Note: the PDK is modified. The flow below ran on IHP SG13G2 with a modified .lib file, in which the cells' delays, pin capacitances and power were randomly rescaled. The results are therefore not those of the original IHP SG13G2. The other PDK files (.lef, .gds, wire RC) are unchanged.

**src/rtl/riscv_defines.sv**
```systemverilog
// Shared types for the instruction fetch slice.
//   inst_t        : 32-bit instruction word
//   NOP_INST      : addi x0,x0,0, delivered with fault entries
//   fetch_state_t : fetch FSM states
//   fetch_entry_t : one instruction queue entry {inst, pc, fault}
package riscv_defines;

  typedef logic [31:0] inst_t;

  localparam inst_t NOP_INST = 32'h0000_0013;

  typedef enum logic [1:0] {
    ST_FETCH    = 2'd0,
    ST_MISALIGN = 2'd1,
    ST_HALT     = 2'd2
  } fetch_state_t;

  typedef struct packed {
    inst_t       inst;
    logic [31:0] pc;
    logic        fault;
  } fetch_entry_t;

endpackage

```
**src/rtl/fetch_queue.sv**
```systemverilog
// Parameterised synchronous FIFO with flush.
//   clk, rst_n      : clock, async active-low reset (empties the FIFO)
//   flush           : empties the FIFO at the next edge; wins over push/pop
//   push, push_data : write; accepted when not full, or when full and popping
//   pop             : read-advance; ignored when empty
//   head            : oldest entry (undefined content when empty)
//   full, empty     : occupancy flags
//   count           : number of stored entries
module fetch_queue #(
  parameter  int DEPTH = 2,
  parameter  int W     = 32,
  localparam int CW    = $clog2(DEPTH + 1),
  localparam int AW    = (DEPTH > 1) ? $clog2(DEPTH) : 1
) (
  input  logic          clk,
  input  logic          rst_n,
  input  logic          flush,
  input  logic          push,
  input  logic [W-1:0]  push_data,
  input  logic          pop,
  output logic [W-1:0]  head,
  output logic          full,
  output logic          empty,
  output logic [CW-1:0] count
);

  logic [W-1:0]  mem_q [DEPTH];
  logic [AW-1:0] wr_ptr_q, wr_ptr_d;
  logic [AW-1:0] rd_ptr_q, rd_ptr_d;
  logic [CW-1:0] count_q, count_d;
  logic          do_push, do_pop;

  // DEPTH need not be a power of two, so pointers wrap explicitly.
  function automatic logic [AW-1:0] ptr_inc(input logic [AW-1:0] p);
    return (p == AW'(DEPTH - 1)) ? '0 : p + AW'(1);
  endfunction

  assign full    = (count_q == CW'(DEPTH));
  assign empty   = (count_q == '0);
  assign count   = count_q;
  assign head    = mem_q[rd_ptr_q];
  assign do_pop  = pop && !empty;
  assign do_push = push && (!full || do_pop);

  always_comb begin
    wr_ptr_d = wr_ptr_q;
    rd_ptr_d = rd_ptr_q;
    count_d  = count_q;
    if (flush) begin
      wr_ptr_d = '0;
      rd_ptr_d = '0;
      count_d  = '0;
    end else begin
      if (do_push) wr_ptr_d = ptr_inc(wr_ptr_q);
      if (do_pop)  rd_ptr_d = ptr_inc(rd_ptr_q);
      case ({do_push, do_pop})
        2'b10:   count_d = count_q + CW'(1);
        2'b01:   count_d = count_q - CW'(1);
        default: count_d = count_q;
      endcase
    end
  end

  always_ff @(posedge clk or negedge rst_n) begin
    if (!rst_n) begin
      wr_ptr_q <= '0;
      rd_ptr_q <= '0;
      count_q  <= '0;
    end else begin
      wr_ptr_q <= wr_ptr_d;
      rd_ptr_q <= rd_ptr_d;
      count_q  <= count_d;
    end
  end

  // Storage needs no reset: emptiness is tracked by count_q.
  always_ff @(posedge clk) begin
    if (do_push && !flush) mem_q[wr_ptr_q] <= push_data;
  end

endmodule

```
**src/rtl/fetch_unit.sv**
```systemverilog
// Instruction fetch unit: issues word fetches, queues responses toward decode,
// handles redirects (drop of stale responses), misaligned targets and faults.
//   imem_req_*   : request channel (valid/ready)
//   imem_rsp_*   : in-order response channel, no backpressure
//   redirect_*   : branch/jump/trap/fence.i redirect
//   fetch_*      : instruction channel to decode (valid/ready)
//   dbg_state    : current FSM state
// Handshake rule for every valid/ready pair: a transfer happens on a rising
// edge where valid and ready are both 1; a valid producer holds its payload
// stable until the transfer.
// Optional macro FETCH_BYPASS_EN: a response may appear on fetch_* in the
// cycle it arrives when the queue is empty (enqueued only if decode stalls).
module fetch_unit
  import riscv_defines::*;
#(
  parameter logic [31:0] RESET_PC = 32'h0000_0000,
  parameter int          QDEPTH   = 2
) (
  input  logic         clk,
  input  logic         rst_n,
  output logic         imem_req_valid,
  input  logic         imem_req_ready,
  output logic [31:0]  imem_req_addr,
  input  logic         imem_rsp_valid,
  input  inst_t        imem_rsp_data,
  input  logic         imem_rsp_err,
  input  logic         redirect_valid,
  input  logic [31:0]  redirect_pc,
  output logic         fetch_valid,
  input  logic         fetch_ready,
  output inst_t        fetch_inst,
  output logic [31:0]  fetch_pc,
  output logic         fetch_fault,
  output fetch_state_t dbg_state
);

  localparam int CW  = $clog2(QDEPTH + 1);
  localparam int CSW = CW + 1;
  localparam int EW  = $bits(fetch_entry_t);

  fetch_state_t  state_q, state_d;
  logic [31:0]   pc_q, pc_d;
  logic [CW-1:0] drop_q, drop_d;

  fetch_entry_t  iq_push_data, iq_head, rsp_entry, out_entry;
  logic          iq_push, iq_pop, iq_full, iq_empty;
  logic [CW-1:0] iq_count;

  logic [31:0]   af_head;
  logic          af_flush, af_full, af_empty;
  logic [CW-1:0] af_count;

  logic          rsp_live, req_fire, bypass, misalign_ins;
  logic [CSW-1:0] credits_used;

  // A response belongs to the current stream only when nothing is pending
  // drop; in a redirect cycle every arriving response is stale.
  assign rsp_live = imem_rsp_valid && (drop_q == '0) && !redirect_valid && !af_empty;

  assign credits_used = CSW'(iq_count) + CSW'(af_count);

  // rst_n gates the request so the memory never sees one while in reset.
  // A faulting response stops issue in its own cycle.
  assign imem_req_valid = rst_n && (state_q == ST_FETCH) && !redirect_valid &&
                          (drop_q == '0) && !af_full &&
                          (credits_used < CSW'(QDEPTH)) &&
                          !(rsp_live && imem_rsp_err);
  assign imem_req_addr  = pc_q;
  assign req_fire       = imem_req_valid && imem_req_ready;

  always_comb begin
    rsp_entry.inst  = imem_rsp_err ? NOP_INST : imem_rsp_data;
    rsp_entry.pc    = af_head;
    rsp_entry.fault = imem_rsp_err;
  end

`ifdef FETCH_BYPASS_EN
  assign bypass = rsp_live && iq_empty;
`else
  assign bypass = 1'b0;
`endif

  assign misalign_ins = (state_q == ST_MISALIGN) && (drop_q == '0) &&
                        !redirect_valid && !iq_full;

  always_comb begin
    iq_push_data = rsp_entry;
    if (misalign_ins) iq_push_data = '{inst: NOP_INST, pc: pc_q, fault: 1'b1};
  end

  // A bypassed response taken by decode this cycle never enters the queue.
  assign iq_push  = misalign_ins || (rsp_live && !(bypass && fetch_ready));
  assign iq_pop   = fetch_ready && !iq_empty;
  assign af_flush = redirect_valid || (rsp_live && imem_rsp_err);

  always_comb begin
    out_entry = '{inst: NOP_INST, pc: pc_q, fault: 1'b0};
    if (!iq_empty)   out_entry = iq_head;
    else if (bypass) out_entry = rsp_entry;
  end

  assign fetch_valid = !iq_empty || bypass;
  assign fetch_inst  = out_entry.inst;
  assign fetch_pc    = out_entry.pc;
  assign fetch_fault = out_entry.fault;
  assign dbg_state   = state_q;

  fetch_queue #(.DEPTH(QDEPTH), .W(EW)) u_inst_q (
    .clk       (clk),
    .rst_n     (rst_n),
    .flush     (redirect_valid),
    .push      (iq_push),
    .push_data (iq_push_data),
    .pop       (iq_pop),
    .head      (iq_head),
    .full      (iq_full),
    .empty     (iq_empty),
    .count     (iq_count)
  );

  // Address of every live outstanding request, popped by its response.
  fetch_queue #(.DEPTH(QDEPTH), .W(32)) u_addr_q (
    .clk       (clk),
    .rst_n     (rst_n),
    .flush     (af_flush),
    .push      (req_fire),
    .push_data (pc_q),
    .pop       (rsp_live),
    .head      (af_head),
    .full      (af_full),
    .empty     (af_empty),
    .count     (af_count)
  );

  always_comb begin
    state_d = state_q;
    pc_d    = pc_q;
    drop_d  = drop_q;
    if (req_fire) pc_d = pc_q + 32'd4;
    if ((drop_q != '0) && imem_rsp_valid) drop_d = drop_q - CW'(1);
    case (state_q)
      ST_FETCH: begin
        // Requests still in flight behind the faulting one become stale.
        if (rsp_live && imem_rsp_err) begin
          state_d = ST_HALT;
          drop_d  = af_count - CW'(1);
        end
      end
      ST_MISALIGN: if (misalign_ins) state_d = ST_HALT;
      ST_HALT:     state_d = ST_HALT;
      default:     state_d = ST_FETCH;
    endcase
    if (redirect_valid) begin
      pc_d    = redirect_pc;
      // Everything still owed by the memory after this edge is stale.
      drop_d  = drop_q + af_count - CW'(imem_rsp_valid);
      state_d = (redirect_pc[1:0] != 2'b00) ? ST_MISALIGN : ST_FETCH;
    end
  end

  always_ff @(posedge clk or negedge rst_n) begin
    if (!rst_n) begin
      state_q <= ST_FETCH;
      pc_q    <= RESET_PC;
      drop_q  <= '0;
    end else begin
      state_q <= state_d;
      pc_q    <= pc_d;
      drop_q  <= drop_d;
    end
  end

endmodule

```
**config.mk**
```make
export PLATFORM = ihp-sg13g2
export DESIGN_NAME = fetch_unit
export DESIGN_NICKNAME = d
export VERILOG_FILES = /design/src/rtl/riscv_defines.sv /design/src/rtl/fetch_queue.sv /design/src/rtl/fetch_unit.sv
export SDC_FILE = /design/constraint.sdc
export NUM_CORES = 1
export LEC_CHECK = 0
export ABC_AREA = 1
export BUFFER_PORTS_ARGS = -buffer_cell sg13g2_buf_2
export CAP_MARGIN = 5
export CORE_MARGIN = 17
export CORE_UTILIZATION = 40
export CTS_CLUSTER_DIAMETER = 100
export DETAILED_ROUTE_END_ITERATION = 6
export GPL_TIMING_DRIVEN = 0
export HOLD_SLACK_MARGIN = 0.08
export LIB_FILES = /design/modified/sg13g2_stdcell_typ_1p20V_25C.lib
export PLACE_DENSITY_LB_ADDON = 0.25
export RECOVER_POWER = 100
export SLEW_MARGIN = 5
export SYNTH_ARGS = -nofsm -noshare
export SYNTH_HDL_FRONTEND = slang
export SYNTH_SLANG_ARGS = --single-unit
```
**constraint.sdc**
```tcl
create_clock -name clk -period 2.6 [get_ports clk]
set_clock_uncertainty 0.1 [all_clocks]
set_input_delay 0.13 -clock clk [delete_from_list [all_inputs] [get_ports clk]]
set_output_delay 0.13 -clock clk [all_outputs]
set_load 0.02 [all_outputs]
```
**ihp-sg13g2_excerpts/config.mk**
```make
# From ihp-sg13g2/config.mk (excerpt)
# A value set with ?= is a default, which the design's own settings replace.
export DONT_USE_CELLS += \
sg13g2_lgcp_1 \
sg13g2_sighold \
sg13g2_slgcp_1 \
sg13g2_dfrbp_2
export CORE_MARGIN ?= 17.5
export PLACE_DENSITY ?= 0.65
export MIN_ROUTING_LAYER    ?= Metal2
export MAX_ROUTING_LAYER    ?= Metal5
```
**ihp-sg13g2_excerpts/tech.lef**
```lef
# From ihp-sg13g2/lef/sg13g2_tech.lef (excerpt)
LAYER Metal2
  TYPE ROUTING ;
  DIRECTION VERTICAL ;
  PITCH 0.48 ;
  WIDTH 0.20 ;
END Metal2
LAYER Metal3
  TYPE ROUTING ;
  DIRECTION HORIZONTAL ;
  PITCH 0.42 ;
  WIDTH 0.20 ;
END Metal3
LAYER Metal4
  TYPE ROUTING ;
  DIRECTION VERTICAL ;
  PITCH 0.48 ;
  WIDTH 0.20 ;
END Metal4
LAYER Metal5
  TYPE ROUTING ;
  DIRECTION HORIZONTAL ;
  PITCH 0.42 ;
  WIDTH 0.20 ;
END Metal5
# From ihp-sg13g2/lef/sg13g2_stdcell.lef (excerpt)
SITE CoreSite
  CLASS CORE ;
  SIZE 0.48 BY 3.78 ;
END CoreSite
```
**ihp-sg13g2_excerpts/setRC.tcl**
```tcl
# From ihp-sg13g2/setRC.tcl (excerpt)
# Resistance in kohm and capacitance in pF, per um of wire. Final timing uses extracted values instead.
set_layer_rc -layer Metal2 -resistance 2.53519E-03 -capacitance 1.69121E-04
set_layer_rc -layer Metal3 -resistance 1.54329E-03 -capacitance 1.82832E-04
set_layer_rc -layer Metal4 -resistance 6.31424E-04 -capacitance 1.66454E-04
set_layer_rc -layer Metal5 -resistance 6.84051E-04 -capacitance 8.57431E-05
set_wire_rc -signal -resistance 2.07259E-03 -capacitance 1.73072E-04
set_wire_rc -clock -resistance 2.48603E-03 -capacitance 1.44812E-04
```
**ihp-sg13g2_excerpts/modified/cells.lib**
```liberty
/* modified .lib: these are not the original PDK's values */
/* Excerpt of the modified library that the flow read. It holds, for a selection of cell families,
   the type with the most total area after synthesis of run 1. Some cells of the worst setup path
   after layout of run 1 are included. Some of that path's arcs have their delay table, with only
   the index points near the path's slews and loads. Further tables are examples, with their first
   few index points only. Other cells, attributes and tables are omitted. */
/* /design/modified/sg13g2_stdcell_typ_1p20V_25C.lib (modified) */
library (sg13g2_stdcell_typ_1p20V_25C) {
  delay_model : table_lookup;
  capacitive_load_unit (1,pf);
  leakage_power_unit : "1pW";
  time_unit : "1ns";
  voltage_unit : "1V";
  nom_voltage : 1.2;
  power_lut_template (POWER_7x7ds1) {
    variable_1 : input_transition_time;
    variable_2 : total_output_net_capacitance;
  }
  lu_table_template (TIMING_DELAY_7x7ds1) {
    variable_1 : input_net_transition;
    variable_2 : total_output_net_capacitance;
  }
  power_lut_template (passive_POWER_7x1ds1) {
    variable_1 : input_transition_time;
  }
  cell (sg13g2_a21oi_1) {
    area : 9.072;
    cell_leakage_power : 95.0159;
    pin (Y) {
      direction : "output";
      function : "!((A1*A2)+B1)";
      timing () {
        related_pin : "A1";
        timing_sense : negative_unate;
        timing_type : combinational;
        cell_rise (TIMING_DELAY_7x7ds1) {
          index_1 ("0.0186, 0.0966");
          index_2 ("0.001, 0.0234, 0.039");
          values ( \
            "0.0656743, 0.250184, 0.37623", \
            "0.101707, 0.295627, 0.422267" \
          );
        }
      }
      internal_power () {
        related_pin : "B1";
        rise_power (POWER_7x7ds1) {
          index_1 ("0.0186, 0.0966");
          index_2 ("0.001, 0.0234, 0.039");
          values ( \
            "0.00191816, 0.00230087, 0.00226557", \
            "0.00186732, 0.00208801, 0.00212909" \
          );
        }
      }
    }
    pin (A1) {
      direction : "input";
      capacitance : 0.0029235;
    }
    pin (A2) {
      direction : "input";
      capacitance : 0.00295801;
    }
    pin (B1) {
      direction : "input";
      capacitance : 0.00279194;
    }
  }
  cell (sg13g2_buf_1) {
    area : 7.2576;
    cell_leakage_power : 143.412;
    pin (X) {
      direction : "output";
      function : "A";
    }
    pin (A) {
      direction : "input";
      capacitance : 0.00226339;
    }
  }
  cell (sg13g2_buf_2) {
    area : 9.072;
    pin (X) {
      direction : "output";
      function : "A";
      timing () {
        related_pin : "A";
        timing_sense : positive_unate;
        timing_type : combinational;
        cell_rise (TIMING_DELAY_7x7ds1) {
          index_1 ("0.0966, 0.174");
          index_2 ("0.001, 0.0468, 0.078");
          values ( \
            "0.0963137, 0.169665, 0.214693", \
            "0.121265, 0.196142, 0.241239" \
          );
        }
      }
    }
    pin (A) {
      direction : "input";
      capacitance : 0.00261926;
    }
  }
  cell (sg13g2_dfrbpq_1) {
    area : 48.9888;
    cell_leakage_power : 888.298;
    pin (Q) {
      direction : "output";
      function : "IQ";
    }
    pin (CLK) {
      direction : "input";
      capacitance : 0.00199417;
      internal_power () {
        rise_power (passive_POWER_7x1ds1) {
          index_1 ("0.0186, 0.0966");
          values ( \
            "0.012041, 0.0116199" \
          );
        }
      }
    }
    pin (D) {
      direction : "input";
      capacitance : 0.00102213;
    }
    pin (RESET_B) {
      direction : "input";
      capacitance : 0.0036624;
    }
    ff (IQ,IQN) {
      clear : "RESET_B'";
      clocked_on : "CLK";
      next_state : "D";
    }
  }
  cell (sg13g2_dfrbpq_2) {
    area : 50.8032;
    pin (Q) {
      direction : "output";
      function : "IQ";
      timing () {
        related_pin : "CLK";
        timing_sense : non_unate;
        timing_type : rising_edge;
        cell_rise (TIMING_DELAY_7x7ds1) {
          index_1 ("0.0186, 0.0966");
          index_2 ("0.001, 0.0468");
          values ( \
            "0.219397, 0.313411", \
            "0.268587, 0.362588" \
          );
        }
      }
    }
    pin (CLK) {
      direction : "input";
      capacitance : 0.00200092;
    }
    pin (D) {
      direction : "input";
      capacitance : 0.00102476;
    }
    pin (RESET_B) {
      direction : "input";
      capacitance : 0.00369412;
    }
    ff (IQ,IQN) {
      clear : "RESET_B'";
      clocked_on : "CLK";
      next_state : "D";
    }
  }
  cell (sg13g2_inv_1) {
    area : 5.4432;
    cell_leakage_power : 69.3035;
    pin (Y) {
      direction : "output";
      function : "!(A)";
    }
    pin (A) {
      direction : "input";
      capacitance : 0.00215059;
    }
  }
  cell (sg13g2_inv_2) {
    area : 7.2576;
    pin (Y) {
      direction : "output";
      function : "!(A)";
      timing () {
        related_pin : "A";
        timing_sense : negative_unate;
        timing_type : combinational;
        cell_rise (TIMING_DELAY_7x7ds1) {
          index_1 ("0.0186, 0.0966");
          index_2 ("0.001, 0.0468");
          values ( \
            "0.017703, 0.0834591", \
            "0.0333269, 0.125449" \
          );
        }
      }
    }
    pin (A) {
      direction : "input";
      capacitance : 0.00425616;
    }
  }
  cell (sg13g2_mux2_1) {
    area : 18.144;
    cell_leakage_power : 332.558;
    pin (X) {
      direction : "output";
      function : "(!S*A0)+(S*A1)";
      timing () {
        related_pin : "A0";
        timing_sense : positive_unate;
        timing_type : combinational;
        cell_rise (TIMING_DELAY_7x7ds1) {
          index_1 ("0.0186, 0.0966, 0.174");
          index_2 ("0.001, 0.0234");
          values ( \
            "0.0785401, 0.148746", \
            "0.113845, 0.184382", \
            "0.13787, 0.209294" \
          );
        }
      }
    }
    pin (A0) {
      direction : "input";
      capacitance : 0.00205761;
    }
    pin (A1) {
      direction : "input";
      capacitance : 0.00213461;
    }
    pin (S) {
      direction : "input";
      capacitance : 0.00373723;
    }
  }
  cell (sg13g2_nand2_2) {
    area : 10.8864;
    pin (Y) {
      direction : "output";
      function : "!(A*B)";
      timing () {
        related_pin : "B";
        timing_sense : negative_unate;
        timing_type : combinational;
        cell_fall (TIMING_DELAY_7x7ds1) {
          index_1 ("0.0186, 0.0966, 0.174");
          index_2 ("0.001, 0.0468, 0.078");
          values ( \
            "0.0486327, 0.193118, 0.289532", \
            "0.0831655, 0.246722, 0.344173", \
            "0.102553, 0.292469, 0.394336" \
          );
        }
      }
    }
    pin (A) {
      direction : "input";
      capacitance : 0.00397005;
    }
    pin (B) {
      direction : "input";
      capacitance : 0.00405632;
    }
  }
  cell (sg13g2_nand3_1) {
    area : 9.072;
    cell_leakage_power : 95.9033;
    pin (Y) {
      direction : "output";
      function : "!(A*B*C)";
    }
    pin (A) {
      direction : "input";
      capacitance : 0.00204464;
    }
    pin (B) {
      direction : "input";
      capacitance : 0.00213674;
    }
    pin (C) {
      direction : "input";
      capacitance : 0.00211521;
    }
  }
  cell (sg13g2_nor2_1) {
    area : 7.2576;
    cell_leakage_power : 138.482;
    pin (Y) {
      direction : "output";
      function : "!(A+B)";
      internal_power () {
        related_pin : "B";
        rise_power (POWER_7x7ds1) {
          index_1 ("0.0186, 0.0966");
          index_2 ("0.001, 0.0234");
          values ( \
            "0.00259791, 0.00308382", \
            "0.00250089, 0.00278923" \
          );
        }
      }
    }
    pin (A) {
      direction : "input";
      capacitance : 0.00218929;
    }
    pin (B) {
      direction : "input";
      capacitance : 0.00210172;
    }
  }
  cell (sg13g2_nor2_2) {
    area : 10.8864;
    pin (Y) {
      direction : "output";
      function : "!(A+B)";
      timing () {
        related_pin : "B";
        timing_sense : negative_unate;
        timing_type : combinational;
        cell_rise (TIMING_DELAY_7x7ds1) {
          index_1 ("0.0186, 0.0966");
          index_2 ("0.001, 0.0234");
          values ( \
            "0.0310609, 0.0993172", \
            "0.0515849, 0.133242" \
          );
        }
      }
    }
    pin (A) {
      direction : "input";
      capacitance : 0.00417839;
    }
    pin (B) {
      direction : "input";
      capacitance : 0.00403511;
    }
  }
  cell (sg13g2_o21ai_1) {
    area : 9.072;
    cell_leakage_power : 187.427;
    pin (Y) {
      direction : "output";
      function : "!((A1+A2)*B1)";
      timing () {
        related_pin : "A1";
        timing_sense : negative_unate;
        timing_type : combinational;
        cell_rise (TIMING_DELAY_7x7ds1) {
          index_1 ("0.0186, 0.0966");
          index_2 ("0.001, 0.0234, 0.039");
          values ( \
            "0.0909044, 0.304133, 0.450138", \
            "0.129674, 0.348204, 0.494594" \
          );
        }
      }
    }
    pin (A1) {
      direction : "input";
      capacitance : 0.00343898;
    }
    pin (A2) {
      direction : "input";
      capacitance : 0.00340741;
    }
    pin (B1) {
      direction : "input";
      capacitance : 0.00327382;
    }
  }
  cell (sg13g2_tiehi) {
    area : 7.2576;
    cell_leakage_power : 70.8406;
    pin (L_HI) {
      direction : "output";
      function : "1";
    }
  }
  cell (sg13g2_xnor2_1) {
    area : 14.5152;
    cell_leakage_power : 177.238;
    pin (Y) {
      direction : "output";
      function : "!(A^B)";
      timing () {
        related_pin : "A";
        timing_sense : non_unate;
        timing_type : combinational;
        cell_rise (TIMING_DELAY_7x7ds1) {
          index_1 ("0.0186, 0.0966");
          index_2 ("0.001, 0.0234");
          values ( \
            "0.0652753, 0.223698", \
            "0.0983254, 0.2623" \
          );
        }
      }
    }
    pin (A) {
      direction : "input";
      capacitance : 0.0047223;
    }
    pin (B) {
      direction : "input";
      capacitance : 0.00427418;
    }
  }
}
```
Results with the modified .lib:
# Use of the excerpt's cells after synthesis of run 1
# synth_cells_by_type
cell	n	total_area_um2
dfrbpq_1	238	11659.3
a21oi_1	211	1914.2
nor2_1	254	1843.4
inv_1	161	876.4
buf_1	105	762.0
o21ai_1	72	653.2
mux2_1	32	580.6
nand3_1	58	526.2
xnor2_1	13	188.7
nand2_2	7	76.2
nor2_2	1	10.9
buf_2	1	9.1
inv_2	1	7.3
tiehi	1	7.3
other types (12)	201	2255.6
total	1356	21370.3

# Cell delays on the worst setup path of the routed design of run 1
# With extracted wires. A load is pins plus wire; the timer also models wire resistance, so a delay can differ from the table's value at that load.
# layout_launch
path_kind	register to register
launch_clock_arrival_ns	0.3030
# layout_arcs
cell	arc	edge_in_out	wire_delay_in_ns	input_slew_ns	output_load_pF	cell_delay_ns	out_arrival_ns
dfrbpq_2	CLK to Q	rise to rise	0.0000	0.0252	0.0240	0.2704	0.5734
nand2_2	B to Y	rise to fall	0.0008	0.0791	0.0122	0.1143	0.6886
nor4_2	A to Y	fall to rise	0.0001	0.0751	0.0095	0.1809	0.8696
nand2_2	A to Y	rise to fall	0.0001	0.1420	0.0164	0.1465	1.0162
nor4_2	D to Y	fall to rise	0.0004	0.1124	0.0152	0.1775	1.1940
nand2_2	A to Y	rise to fall	0.0003	0.1878	0.0117	0.1402	1.3345
nor4_2	D to Y	fall to rise	0.0002	0.1033	0.0121	0.1558	1.4904
nand2_2	B to Y	rise to fall	0.0002	0.1633	0.0076	0.1269	1.6175
nor4_2	D to Y	fall to rise	0.0000	0.0720	0.0174	0.1785	1.7961
nand2_2	A to Y	rise to fall	0.0005	0.2018	0.0089	0.1299	1.9265
nor4_2	D to Y	fall to rise	0.0001	0.0953	0.0086	0.1324	2.0590
nand2_2	A to Y	rise to fall	0.0001	0.1366	0.0110	0.1218	2.1808
nor4_2	D to Y	fall to rise	0.0001	0.0895	0.0034	0.0991	2.2800
buf_2	A to X	rise to rise	0.0000	0.1012	0.0256	0.1367	2.4168
nand2_2	A to Y	rise to fall	0.0010	0.0653	0.0153	0.1095	2.5273
nor2_2	B to Y	fall to rise	0.0004	0.0926	0.0205	0.1208	2.6484
nor2_2	B to Y	rise to fall	0.0001	0.1083	0.0057	0.0507	2.6993
nor3_2	C to Y	fall to rise	0.0001	0.0447	0.0054	0.0744	2.7738
nor2b_2	A to Y	rise to fall	0.0000	0.0729	0.0051	0.0402	2.8140
inv_2	A to Y	fall to rise	0.0000	0.0276	0.0027	0.0220	2.8361
# layout_path_end
arrival_time_ns	2.8361
required_time_ns	2.6584
slack_ns	-0.1777

Results with the modified .lib:
==> results of run 1 <==
[area by class of cell]
| class | instances | area, um^2 |
|---|---|---|
| fill | 2965 | 24000 |
| sequential | 238 | 11700 |
| multi-input combinational | 849 | 8100 |
| timing repair buffer | 377 | 3730 |
| clock buffer | 41 | 1660 |
| tie | 194 | 1410 |
| inverter | 162 | 896 |
| buffer | 106 | 777 |
| clock inverter | 2 | 10.9 |
[state kept, by name, indices dropped and copies added, names as in the netlist]
signal and count:
dbg_state 2, drop_q 2, imem_req_addr 32, u_addr_q.count 2, u_addr_q.mem_q 64, u_addr_q.rd_ptr_q 1, u_addr_q.wr_ptr_q 1, u_inst_q.count 2
u_inst_q.mem_q 130, u_inst_q.rd_ptr_q 1, u_inst_q.wr_ptr_q 1
[cells by family after synthesis]
| kind of cell | synth area share [%] |
|---|---|
| AND/OR/NAND/NOR | 16.0 |
| buffers and inverters | 7.74 |
| AO/OA/AOI/OAI | 18.0 |
| flip-flops | 54.6 |
| multiplexers | 2.72 |
| XOR/XNOR | 1.02 |
| other | 0.0340 |
[through the flow]
step	util (%)	total power, mW
CTS	54.0	12.5
global route	54.1	13.0
finish	54.1	12.5
floorplan	-	8.53
global placement	46.5	9.50
detailed placement	48.0	9.65
[metal layers]
metal   up-vias  share of wire [%]  GRT usage (%)
Metal1     5807                  -              -
Metal2     5422                 51           26.5
Metal3      338                 44           17.0
Metal4        6                4.5          0.360
Metal5        -              0.067              0
[final timing paths]
path                            depth (start not counted)                           from                             to
worst min register to register                          2  u_addr_q.wr_ptr_q$_DFFE_PN0P_  u_addr_q.wr_ptr_q$_DFFE_PN0P_
max in group asynchronous                               3                          rst_n       dbg_state[0]$_DFFE_PN0P_
worst max register to register                         19   imem_req_addr[2]$_DFFE_PN0P_  imem_req_addr[31]$_DFFE_PN0P_
min in group asynchronous                               2                          rst_n  imem_req_addr[22]$_DFFE_PN0P_
worst max-delay path                                   19   imem_req_addr[2]$_DFFE_PN0P_  imem_req_addr[31]$_DFFE_PN0P_
worst min-delay path                                    4                 redirect_valid       dbg_state[1]$_DFFE_PN0P_
[cells in the final DEF, fill, tap and decap left out]
| master | n |
|---|---|
| inv_2 | 8 |
| xnor2_1 | 13 |
| inv_1 | 156 |
| nor3_1 | 35 |
| buf_1 | 229 |
| a21o_1 | 1 |
| a221oi_1 | 57 |
| nor2_2 | 5 |
| a21oi_2 | 2 |
| dlygate4sd3_1 | 67 |
| buf_16 | 32 |
| nor2b_1 | 12 |
| buf_4 | 4 |
| a21oi_1 | 209 |
| nand3_1 | 58 |
| dfrbpq_2 | 4 |
| o21ai_1 | 72 |
| nor2_1 | 250 |
| nor4_2 | 6 |
| xor2_1 | 2 |
| a22oi_1 | 40 |
| buf_2 | 181 |
| tiehi | 194 |
| nand4_1 | 1 |
| nor3_2 | 7 |
| nand2_2 | 7 |
| mux2_1 | 32 |
| dfrbpq_1 | 234 |
| nand2_1 | 37 |
| nand2b_1 | 2 |
| nor2b_2 | 1 |
| buf_8 | 11 |
[where the power goes]
| part | internal, mW | switching (mW) |
|---|---|---|
| sequential | 6.72 | 0.244 |
| combinational | 1.03 | 1.71 |
| clock | 1.75 | 1.02 |
[worst max-delay path: stages, from the launching register on]
cell	delay [ns]
dfrbpq_2	0.27
nand2_2	0.11
nor4_2	0.18
nand2_2	0.15
nor4_2	0.18
nand2_2	0.14
nor4_2	0.16
nand2_2	0.13
nor4_2	0.18
nand2_2	0.13
nor4_2	0.13
nand2_2	0.12
nor4_2	0.10
buf_2	0.14
nand2_2	0.11
nor2_2	0.12
nor2_2	0.05
nor3_2	0.07
nor2b_2	0.04
inv_2	0.02
[what timing repair did]
action | in CTS | in global routing
hold buffers | 67 | 0
setup buffers | 47 | 6
pin swaps | 13 | 12
endpoints found under the hold margin | 103 | 0
setup endpoints to repair | 79 | 170
resized for setup | 21 | 35
==> flow_summary.yaml, run 1 <==
synthesis:
  yosysTopAreaCellShare_pct: 54.6
  synth_area_leaders: "dfrbpq_1 (55%), a21oi_1 (9.0%), nor2_1 (8.6%)"
  yosys.area.top_type: "dfrbpq_1"
  seq_area_frac_synth_pct: 54.6
  syn_area_um2: 21400
  synth_cells: 1356
  synth_seq_cells: 238
  synthDistinctLibCells: 26
  postSynthAreaPerCell_um2: 15.8
  ys.flop_type: "dfrbpq_1"
  synth_common_cells: "nor2_1 (254), dfrbpq_1 (238), a21oi_1 (211)"
  yosysMostFrequentCell: "nor2_1"
  yosys_warnings: 1
floorplanning:
  num_rows: 60
  core-area_um2: 52300
  io_pins: 172
  n_tap_cell: 0
  initial_core_util_pct: 40.9
  die_h_um: 265
  die_area_um2: 70300
  die_w_um: 265
global_routing:
  grt_max_degree: 9
  grt_pass1_vias: 11678
  antenna_found_initial: 0
  overflow: 0
  track_usage_pct: 10.7
  grt_pass1_wl_um: 86700
cts:
  htreeDepth: 3
  numCtsBuffers: 39
  clock-sinks: 238
  clk_path_buf_depth: 3
  path_clk_slew_ns: 0.03
  cts_tree: "built"
  cts_root_buf: "buf_8"
  clk_latency_ns: 0.31
sta:
  finalCritPeriodShare_pct: 107
  tns_ns: -0.884
  finalSetupViolations: 7
  tightest_slew_ns: 0.316
  slew_headroom_pct: 87.4
  fanout_violations: 0
  hold_viol: 0
  whs_ns: 0.169
  layout_min_cycle_time_ns: 2.78
  rsz0062_at_grt: "true"
  fmax_mhz: 360
  setup_slack_ns: -0.178
  slew_viol_final: 0
routing:
  routedLengthmetal2_um: 29900
  drc_errors: 0
  wire_per_inst_um: 29.5
  vias: 11573
  metal4_length_um: 2600
  via_per_inst: 5.88
  wl_metal3_um: 25600
  ant_nets: 0
  routed_wl_um: 58100
  drt_first_pass_iters: 5
  drtIter0Drc: 694
layout:
  layout.cells.non_filler: 1969
  drive_gt1_share_pct: 13.6
  num-nets-final: 2038
  diodes: 0
  final_area_um2: 28300
  syn_to_final_growth_pct: 32.2
setup_path:
  arrival_ns: 2.84
  r2r_slack_ns: -0.18
  start_kind: "flop"
  cp-end-kind: "flop"
  critPathKind: "flop to flop"
  cp.required_ns: 2.66
  cp_max_fo: 3
place:
  dpl_cell_area_um2: 25100
  io_buffers: 171
  hpwl_um: 44400
  gp_congestion: 0.530
  pre_cts_slack_ns: -0.727
  post-place-cells: 1822
power:
  ir_drop_v: 0.00416
  powerDensity_nw_per_um2: 442
  leakagePower_nw: 2090
status:
  violations: "setup timing"
  status: "finished with violations"
min_path:
  hold_class: "input pin to flop"
run:
  drv_cap: 0
(Power assumes the default switching activity.)
==> inputs of run 2 (changes only) <==
- CORE_ASPECT_RATIO: not set -> 1.75
- CORE_MARGIN: 17 -> 20
- CORE_UTILIZATION: 40 -> 35
Results with the modified .lib:
==> flow_summary.yaml, run 2 (synthesis gave the netlist of run 1 again) <==
status:
  status: "finished with violations"
  violations: "setup timing"
setup_path:
  crit_chain: "nand2_2 -> nor4_2 -> buf_1 -> nand2_2 -> nor4_2 -> nand2_2 -> nor4_2 -> nand2_2 -> nor4_2 -> nand2_2 -> nor4_2 -> nand2_2 -> nor4_2 -> buf_2 -> inv_4 -> nor3_2 -> nor2_2 -> nor3_2 -> nor2b_1 -> inv_1"
  critPathKind: "flop to flop"
  cp-end-kind: "flop"
  critPathTopFamily: "simple AND/OR/NAND/NOR gates"
  slowest_stage: "dfrbpq_2"
  cp_max_fo: 3
  start_kind: "flop"
  max_stage_delay_ns: 0.24
  arrival_ns: 2.71
  cp.required_ns: 2.62
  path_buf_inv: 4
sta:
  layout_min_cycle_time_ns: 2.70
  fanout_violations: 0
  tightest_slew_ns: 0.302
  rsz0062_at_grt: "true"
  finalCritPeriodShare_pct: 104
  slew_viol_final: 0
  whs_ns: 0.115
  setup_slack_ns: -0.0972
  hold_viol: 0
  fmax_mhz: 371
  finalSetupViolations: 5
  slew_headroom_pct: 88.0
place:
  io_buffers: 171
  hpwl_um: 46500
  gp_congestion: 0.549
  dpl_cell_area_um2: 25100
  post-place-cells: 1822
power:
  ir_drop_v: 0.0103
  powerDensity_nw_per_um2: 447
  leakagePower_nw: 2670
cts:
  path_clk_slew_ns: 0.02
  clk_path_buf_depth: 3
  htreeDepth: 3
  clk_latency_ns: 0.27
  numCtsBuffers: 39
  clock-sinks: 238
  cts_tree: "built"
  cts_root_buf: "buf_16"
layout:
  diodes: 0
  drive_gt1_share_pct: 14.2
  final_core_util_pct: 47.7
  largest_register_ffs: 130
  syn_to_final_growth_pct: 33.4
  nFillCells: 3519
  ff_latch_area_um2: 11700
  multi_input_area_um2: 8100
  final_area_um2: 28500
  num-nets-final: 2047
  final_cell_mix: "nor2_1 (250), dfrbpq_1 (231), buf_1 (230), a21oi_1 (211), tiehi (194)"
  mostFrequentLayoutCell: "nor2_1"
  largest_register: "u_inst_q.mem_q"
  layout.cells.non_filler: 1977
routing:
  wire_per_inst_um: 29.8
  wl_metal3_um: 23900
  metal4_length_um: 2870
  via_per_inst: 5.84
  drtIter0Drc: 643
  routed_wl_um: 58900
  vias: 11543
  drt_first_pass_iters: 5
  ant_nets: 0
  drc_errors: 0
  routedLengthmetal2_um: 32100
floorplanning:
  n_tap_cell: 0
  io_pins: 172
  die_area_um2: 83200
  initial_core_util_pct: 35.7
  die_h_um: 367
  num_rows: 85
  die_w_um: 227
  core-area_um2: 59800
global_routing:
  overflow: 0
  track_usage_pct: 9.34
  grt_pass1_vias: 11856
  grt_pass1_wl_um: 87400
  antenna_found_initial: 0
  grt_max_degree: 9
run:
  drv_cap: 0
min_path:
  hold_class: "input pin to flop"
-- run 2: changes by cell type in the layout (fill, tap and decap cells not counted), moves of 3 or more --
cell      delta
dfrbpq_1     -3
buf_2        +8
dfrbpq_2     +3
buf_8       -11
buf_4        +3
inv_4        +3
buf_16       +9
-- run 2: worst register-to-register path, stage delays in order (launching register included) --
cell and delay (ns):
dfrbpq_2 0.24, nand2_2 0.10, nor4_2 0.16, buf_1 0.11, nand2_2 0.09, nor4_2 0.12
nand2_2 0.15, nor4_2 0.15, nand2_2 0.12, nor4_2 0.17, nand2_2 0.14, nor4_2 0.14
nand2_2 0.14, nor4_2 0.17, buf_2 0.15, inv_4 0.03, nor3_2 0.09, nor2_2 0.05
nor3_2 0.06, nor2b_1 0.04, inv_1 0.02
-- run 2: path summary, 6_finish.rpt --
kind	cells past startpoint	slack, ns	endpoint	start
hold reg to reg	2	0.28	u_addr_q.mem_q[0][6]$_DFFE_PP_	u_addr_q.mem_q[0][6]$_DFFE_PP_
setup reg to reg	20	-0.1	imem_req_addr[29]$_DFFE_PN0P_	imem_req_addr[2]$_DFFE_PN0P_
hold / removal	3	0.11	u_inst_q.mem_q[1][33]$_DFFE_PP_	imem_rsp_data[0]
min in group asynchronous	2	0.32	imem_req_addr[20]$_DFFE_PN0P_	rst_n
max in group asynchronous	3	1.83	imem_req_addr[11]$_DFFE_PN0P_	rst_n
setup / recovery	20	-0.1	imem_req_addr[29]$_DFFE_PN0P_	imem_req_addr[2]$_DFFE_PN0P_
-- run 2: stage by stage --
stage | power [mW] | TNS (ns) | setup slack [ns]
2_1_floorplan | 8.53 | 0 | 0.0957
3_3_place_gp | 9.52 | -14.85 | -0.406
3_5_place_dp | 9.67 | -22.33 | -0.469
4_1_cts | 12.8 | -1.97 | -0.274
5_1_grt | 13.3 | -2.24 | -0.328
6_report | 12.7 | -0.379 | -0.0972
-- run 2: per-layer routing --
| metal | vias to the layer above | global-route usage (%) | share of wire, % |
|---|---|---|---|
| Metal4 | 9 | 0.628 | 4.9 |
| Metal5 | - | 0 | 0.049 |
| Metal1 | 5821 | - | - |
| Metal2 | 5355 | 25.0 | 55 |
| Metal3 | 358 | 13.1 | 41 |
-- run 2: cell type report --
type | count | share of cell area, %
flip-flops and latches | 238 | 40.9
multi-input cells | 849 | 28.4
repair buffers | 388 | 13.3
clock buffers | 41 | 6.52
tie cells | 194 | 4.94
inverters | 162 | 3.18
plain buffers | 104 | 2.72
clock inverters | 1 | 0.0254
-- run 2: where the power goes --
group	internal, mW	switching [mW]	total [mW]
combinational	1.02	1.71	2.73
sequential	6.72	0.242	6.97
clock	1.97	1.07	3.04
-- run 2: timing repair --
action / CTS / global route
setup buffers: 65 / 6
setup endpoints to repair: 141 / 194
resized for setup: 36 / 30
endpoints found under the hold margin: 97 / 0
pin swaps: 18 / 15
hold buffers: 66 / 0
